==> src/rtl/read_bmap_row.sv <==
// Bitmap row fetch engine: issues pipelined 32-bit word reads for a run of
// 16-bit pixels and streams the unpacked pixels out in x order.
module read_bmap_row #(
    parameter int DATA_WIDTH  = 32,
    parameter int ADDR_WIDTH  = 32,
    parameter int PIXEL_WIDTH = 16,
    parameter int PIPE_LEN    = 4
) (
    input  logic                   aclk,
    input  logic                   aresetn,
    input  logic                   req,
    input  logic [ADDR_WIDTH-1:0]  fb_base_in,
    input  logic [31:0]            wmod_in,
    input  logic signed [31:0]     xcur_in,
    input  logic signed [31:0]     ycur_in,
    input  logic signed [31:0]     cnt_in,
    output logic                   mem_rd,
    output logic [ADDR_WIDTH-1:0]  mem_addr,
    input  logic                   mem_ready,
    input  logic [DATA_WIDTH-1:0]  mem_rdata,
    input  logic                   mem_rvalid,
    output logic                   pix_req,
    output logic [PIXEL_WIDTH-1:0] pixel,
    input  logic                   pix_resp,
    output logic                   busy
);
    localparam int PW = $clog2(PIPE_LEN);
    localparam int CW = PW + 1;
    localparam logic [CW:0] PIPE_LIM = (CW + 1)'(PIPE_LEN);

    typedef enum logic [1:0] {
        S_IDLE = 2'd0,
        S_RUN  = 2'd1,
        S_DONE = 2'd2
    } state_t;

    state_t                state_r;
    state_t                state_nx;
    logic [ADDR_WIDTH-1:0] addr_r;
    logic [31:0]           words_left_r;
    logic [31:0]           pix_left_r;
    logic                  lane_r;
    logic                  busy_r;
    logic [CW-1:0]         outst_r;
    logic [CW-1:0]         fifo_cnt_r;
    logic [PW-1:0]         wr_ptr_r;
    logic [PW-1:0]         rd_ptr_r;
    logic [DATA_WIDTH-1:0] fifo_r [PIPE_LEN];

    logic [31:0]           n_s;
    logic [31:0]           prod_s;
    logic [ADDR_WIDTH-1:0] start_s;
    logic [31:0]           nwords_s;
    logic [CW:0]           credit_s;
    logic [DATA_WIDTH-1:0] head_s;
    logic                  run_s;
    logic                  issue_s;
    logic                  accept_s;
    logic                  push_s;
    logic                  avail_s;
    logic                  xfer_s;
    logic                  last_s;
    logic                  pop_s;

    // Request decode and per-cycle handshake qualifiers.
    always_comb begin
        n_s      = (cnt_in > 32'sd0) ? $unsigned(cnt_in) : 32'd0;
        prod_s   = ycur_in * wmod_in;
        start_s  = fb_base_in + ADDR_WIDTH'(prod_s) + ADDR_WIDTH'($unsigned(xcur_in) << 1);
        nwords_s = 32'(({32'd0, start_s[1]} + {1'b0, n_s} + 33'd1) >> 1);
        run_s    = (state_r == S_RUN);
        credit_s = {1'b0, outst_r} + {1'b0, fifo_cnt_r};
        // Outstanding reads are counted against FIFO space so a response always has a slot.
        issue_s  = run_s && (words_left_r != 32'd0) && (credit_s < PIPE_LIM);
        accept_s = issue_s && mem_ready;
        push_s   = run_s && mem_rvalid;
        avail_s  = run_s && (fifo_cnt_r != {CW{1'b0}});
        xfer_s   = avail_s && pix_resp;
        last_s   = xfer_s && (pix_left_r == 32'd1);
        pop_s    = xfer_s && (lane_r || (pix_left_r == 32'd1));
        head_s   = fifo_r[rd_ptr_r];
    end

    // Next-state logic.
    always_comb begin
        state_nx = state_r;
        case (state_r)
            S_IDLE: begin
                if (req) begin
                    state_nx = (n_s == 32'd0) ? S_DONE : S_RUN;
                end else begin
                    state_nx = S_IDLE;
                end
            end
            S_RUN: begin
                if (last_s) begin
                    state_nx = S_DONE;
                end else begin
                    state_nx = S_RUN;
                end
            end
            S_DONE:  state_nx = S_IDLE;
            default: state_nx = S_IDLE;
        endcase
    end

    // State register, issue address/counters, unpacker lane and busy flag.
    always_ff @(posedge aclk) begin
        if (!aresetn) begin
            state_r      <= S_IDLE;
            busy_r       <= 1'b0;
            addr_r       <= {ADDR_WIDTH{1'b0}};
            words_left_r <= 32'd0;
            pix_left_r   <= 32'd0;
            lane_r       <= 1'b0;
            outst_r      <= {CW{1'b0}};
        end else begin
            state_r <= state_nx;
            case (state_r)
                S_IDLE: begin
                    if (req) begin
                        busy_r       <= 1'b1;
                        addr_r       <= start_s & ~ADDR_WIDTH'(3);
                        words_left_r <= nwords_s;
                        pix_left_r   <= n_s;
                        lane_r       <= start_s[1];
                        outst_r      <= {CW{1'b0}};
                    end else begin
                        busy_r <= 1'b0;
                    end
                end
                S_RUN: begin
                    if (accept_s) begin
                        addr_r       <= addr_r + ADDR_WIDTH'(4);
                        words_left_r <= words_left_r - 32'd1;
                    end
                    if (accept_s && !push_s) begin
                        outst_r <= outst_r + CW'(1);
                    end else if (!accept_s && push_s) begin
                        outst_r <= outst_r - CW'(1);
                    end
                    if (xfer_s) begin
                        pix_left_r <= pix_left_r - 32'd1;
                        lane_r     <= !pop_s;
                    end
                    if (last_s) begin
                        busy_r <= 1'b0;
                    end
                end
                S_DONE:  busy_r <= 1'b0;
                default: busy_r <= 1'b0;
            endcase
        end
    end

    // Word FIFO between the memory response port and the unpacker.
    always_ff @(posedge aclk) begin
        if (!aresetn) begin
            wr_ptr_r   <= {PW{1'b0}};
            rd_ptr_r   <= {PW{1'b0}};
            fifo_cnt_r <= {CW{1'b0}};
            for (int i = 0; i < PIPE_LEN; i++) begin
                fifo_r[i] <= {DATA_WIDTH{1'b0}};
            end
        end else if ((state_r == S_IDLE) && req) begin
            wr_ptr_r   <= {PW{1'b0}};
            rd_ptr_r   <= {PW{1'b0}};
            fifo_cnt_r <= {CW{1'b0}};
        end else begin
            if (push_s) begin
                fifo_r[wr_ptr_r] <= mem_rdata;
                wr_ptr_r         <= wr_ptr_r + PW'(1);
            end
            if (pop_s) begin
                rd_ptr_r <= rd_ptr_r + PW'(1);
            end
            if (push_s && !pop_s) begin
                fifo_cnt_r <= fifo_cnt_r + CW'(1);
            end else if (!push_s && pop_s) begin
                fifo_cnt_r <= fifo_cnt_r - CW'(1);
            end
        end
    end

    // Outputs are decoded from registered state only; all zero outside RUN.
    assign mem_rd   = issue_s;
    assign mem_addr = run_s ? addr_r : {ADDR_WIDTH{1'b0}};
    assign pix_req  = avail_s;
    assign pixel    = !avail_s ? {PIXEL_WIDTH{1'b0}}
                    : (lane_r ? head_s[2*PIXEL_WIDTH-1:PIXEL_WIDTH] : head_s[PIXEL_WIDTH-1:0]);
    assign busy     = busy_r;

endmodule

==> config.mk <==
export PLATFORM = asap7
export DESIGN_NAME = read_bmap_row
export DESIGN_NICKNAME = d
export VERILOG_FILES = /design/src/rtl/read_bmap_row.sv
export SDC_FILE = /design/constraint.sdc
export NUM_CORES = 2
export LEC_CHECK = 0
export BUFFER_PORTS_ARGS = -buffer_cell BUFx3_ASAP7_75t_R
export CAP_MARGIN = 20
export CORE_AREA = 1 1 40.1 40.3
export CORNER = TC
export DETAILED_ROUTE_END_ITERATION = 8
export DIE_AREA = 0 0 41.1 41.3
export SLEW_MARGIN = 20
export SYNTH_ARGS = -nofsm -noshare
export SYNTH_HDL_FRONTEND = slang
export SYNTH_SLANG_ARGS = --single-unit
==> constraint.sdc <==
# times in ps, capacitances in fF
create_clock -name aclk -period 1870 [get_ports aclk]
set_input_delay 0 -clock aclk [delete_from_list [all_inputs] [get_ports aclk]]
set_output_delay 0 -clock aclk [all_outputs]
set_load 1 [all_outputs]
==> impl_metrics.csv <==
group,metric,value,unit
clocking,h-tree-depth,1,
clocking,clock-root-buffer,"BUFx8",
route,route.detailed.vias_per_inst,7.20,
setup_path,setup.worst_path.class,"in2reg",
grt,grt_pass1_wl,16900,um
floorplan,core_region_area,1530,sq um
floorplan,die_x,41.1,um
clocking,clk_path_buf_depth,3,
final_layout,final_common_cell,"INVx1",
clocking,cts_post_setup_buffers_inserted,0,
job,timing.max_cap.violations,0,
yosys,synth-xor-area-share,10.5,%
grt,gr-total-overflow,0,
placement,dp_worst_setup_slack,800,ps
floorplan,rows,145,
sta,min_period_over_period,52.4,%
route,average_detailed_routed_wire_length_per_instance,2.45,um
yosys,synthCells,3872,
yosys,post_synth_and_or_nand_nor_area_fraction,26.7,%
route,detail_route.wirelength,11100,um
sta,slew-limit-headroom,5.46,%
yosys,synth_comb_area_leader,"simple AND/OR/NAND/NOR gates",
sta,timing.setup.tns,0,ps
sta,hold_viol_final,0,
final_layout,finalNonFillerCells,4538,
status,status,"finished clean",
yosys,post_synth.cell_area_avg,0.114,sq um
final_layout,layout.cells.most_common_list,"INVx1 (739), AND2x2 (549), FAx1 (455)",
sta,fin_crit,979,ps
yosys,synth_flop_cell,"DFFHQNx1",
clocking,cts_tree,"built",
setup_path,start_kind,"input pin",
sta,skew,7.83,ps
setup_path,path_common_cell,"FAx1",
route,m2_wl,4160,um
yosys,synth_fa_ha_area_share,22.1,%
route,count_of_tritonroute_iterations_in_the_first_routing_pass,4,
placement,dp_cells,4265,
yosys,netlist-cell-type-count,34,
floorplan,floorplan.initialDensity,28.8,%
yosys,ys_ff_latch,238,
final_layout,layout-drive-gt1-share,39.7,%
route,number_of_drc_violations_after_detailed_routing_iteration_0,952,
sta,tightest_slew,303,ps
route,wl_m3,5470,um
route,drcViolationCount,0,
setup_path,cp_slowest_cell,"FAx1",
clocking,cts.clk_slew.worst_paths,17,ps
sta,setup_ws,891,ps
sta,maxSlewViolCount,0,
setup_path,critical_path_arrival,1048,ps
placement,port_buffers,245,
yosys,synth-compound-area-share,13.7,%
route,routed-via-count,32700,
floorplan,floorplan.io_pins,249,
grt,largest_net_degree_at_the_start_of_global_routing,125,
clocking,worst_skew_pair.late_latency,87,ps
placement,dp_hpwl,8060,um
yosys,mappedNetlistArea,440,sq um
route,ant_nets,0,
route,m4_length,1140,um
min_path,worst_hold_path_type,"in2reg",
sta,final-setup-viol-count,0,
floorplan,design.die.area,1700,sq um
final_layout,n_antenna_cell,0,
clocking,number_of_clock_buffers_inserted_by_tritoncts,16,
final_layout,syn2layout_area_growth,9.54,%
setup_path,crit_end_category,"flip-flop",
yosys,share_of_async_settable_or_async_resettable_flops_after_synthesis,0,%
placement,place_congestion,0.570,
yosys,synth.yosys.seq_area_share,15.8,%
final_layout,finalNetCount,4818,
sta,grt_setup_unrepaired,"no",
grt,vias_in_the_first_global_route,30500,
setup_path,critical_path.max_fanout,31,
clocking,cts_sinks,238,
grt,groute.usage.overall,7.77,%
floorplan,fp.dieH,41.3,um
setup_path,max_stage_delay,105,ps
sta,maxClockFrequency,1020,MHz
yosys,yosys_warnings,1,
setup_path,required,1939,ps
## routing by layer
| metal | up-vias | GRT usage [%] | part of all wire [%] |
|---|---|---|---|
| M7 | - | 0 | 0 |
| M6 | 0 | 0 | 0.0090 |
| M5 | 2 | 1.50 | 2.9 |
| M4 | 205 | 1.78 | 10 |
| M3 | 1988 | 15.9 | 49 |
| M2 | 18800 | 18.5 | 37 |
| M1 | 11700 | - | - |
## kinds of logic after synthesis
group	after synthesis
simple gates	1324
flops	238
fa+ha+maj	489
compound gates	562
other cells	1
xor+xnor	287
buf+inv	971
## stage by stage
| stage | instance area (sq um) | util, % | hold slack, ps |
|---|---|---|---|
| after floorplan | 440 | - | 6.96 |
| after global placement | 456 | 29.9 | 26.6 |
| final | 482 | 31.5 | 3.91 |
| after CTS | 480 | 31.4 | 0.0468 |
| after global routing | 482 | 31.5 | 3.01 |
| after detailed placement | 456 | 29.9 | 26.7 |
## what timing repair did
| action | 4_1_cts | 5_1_grt |
|---|---|---|
| gates resized for setup | 0 | 0 |
| endpoints found under the hold margin | 185 | 0 |
| hold buffers | 241 | 0 |
## sequential cells by signal, summed over array words and instances (netlist names), named ones only
signal        flops
addr_r           30
busy              1
fifo_cnt_r        3
fifo_r          128
lane_r            1
outst_r           3
pix_left_r       32
rd_ptr_r          2
state_r           2
words_left_r     32
wr_ptr_r          2
## synth_stat cells, types with 2 or more instances
library cell | instances | area share [%]
INVx1 | 739 | 7.4
AND2x2 | 549 | 11
FAx1 | 455 | 21
NAND2x1 | 270 | 5.4
DFFHQNx1 | 238 | 16
AND3x1 | 233 | 4.6
BUFx2 | 232 | 3.8
AO21x1 | 211 | 4.2
XNOR2x2 | 200 | 7.3
OA211x2 | 111 | 2.9
OA21x2 | 92 | 2.1
XOR2x2 | 87 | 3.2
NOR2x1 | 75 | 1.5
OR3x1 | 68 | 1.4
AO32x1 | 53 | 1.4
AND4x1 | 47 | 1.1
OR2x2 | 43 | 0.86
MAJx2 | 34 | 1.0
AOI21x1 | 30 | 0.80
OAI21x1 | 23 | 0.61
AND5x1 | 17 | 0.45
OR4x1 | 15 | 0.35
AOI211x1 | 14 | 0.56
AO221x1 | 8 | 0.27
AO22x1 | 7 | 0.21
OAI22x1 | 6 | 0.20
OA31x2 | 4 | 0.20
OR5x1 | 4 | 0.11
NAND3x1 | 2 | 0.073
## cell type report
type	instances	area, sq um
Sequential cell	238	69.4
Clock buffer	22	5.88
Inverter	739	32.3
Clock inverter	6	0.510
Tap cell	363	10.6
Multi-Input combinational cell	2662	321
Tie cell	2	0.0875
Timing Repair Buffer	506	41.8
Fill cell	7233	1050
## final timing paths
check        cells past startpoint               end              from  slack [ps]
max                             25        addr_r[31]        wmod_in[1]         891
max reg2reg                     16     pix_left_r[2]   words_left_r[0]        1033
min                              4       wr_ptr_r[0]        mem_rvalid           4
min reg2reg                      2  words_left_r[31]  words_left_r[31]          63
## critical path, delay by kind of cell
kind | cells | cell delay (ps)
fa+ha+maj | 7 | 493
buf+inv | 5 | 124
compound gates | 8 | 233
simple gates | 4 | 156
xor+xnor | 1 | 30
Power is not shown: default switching activity piles up to over one toggle a cycle in this logic, so the estimate is an artifact.
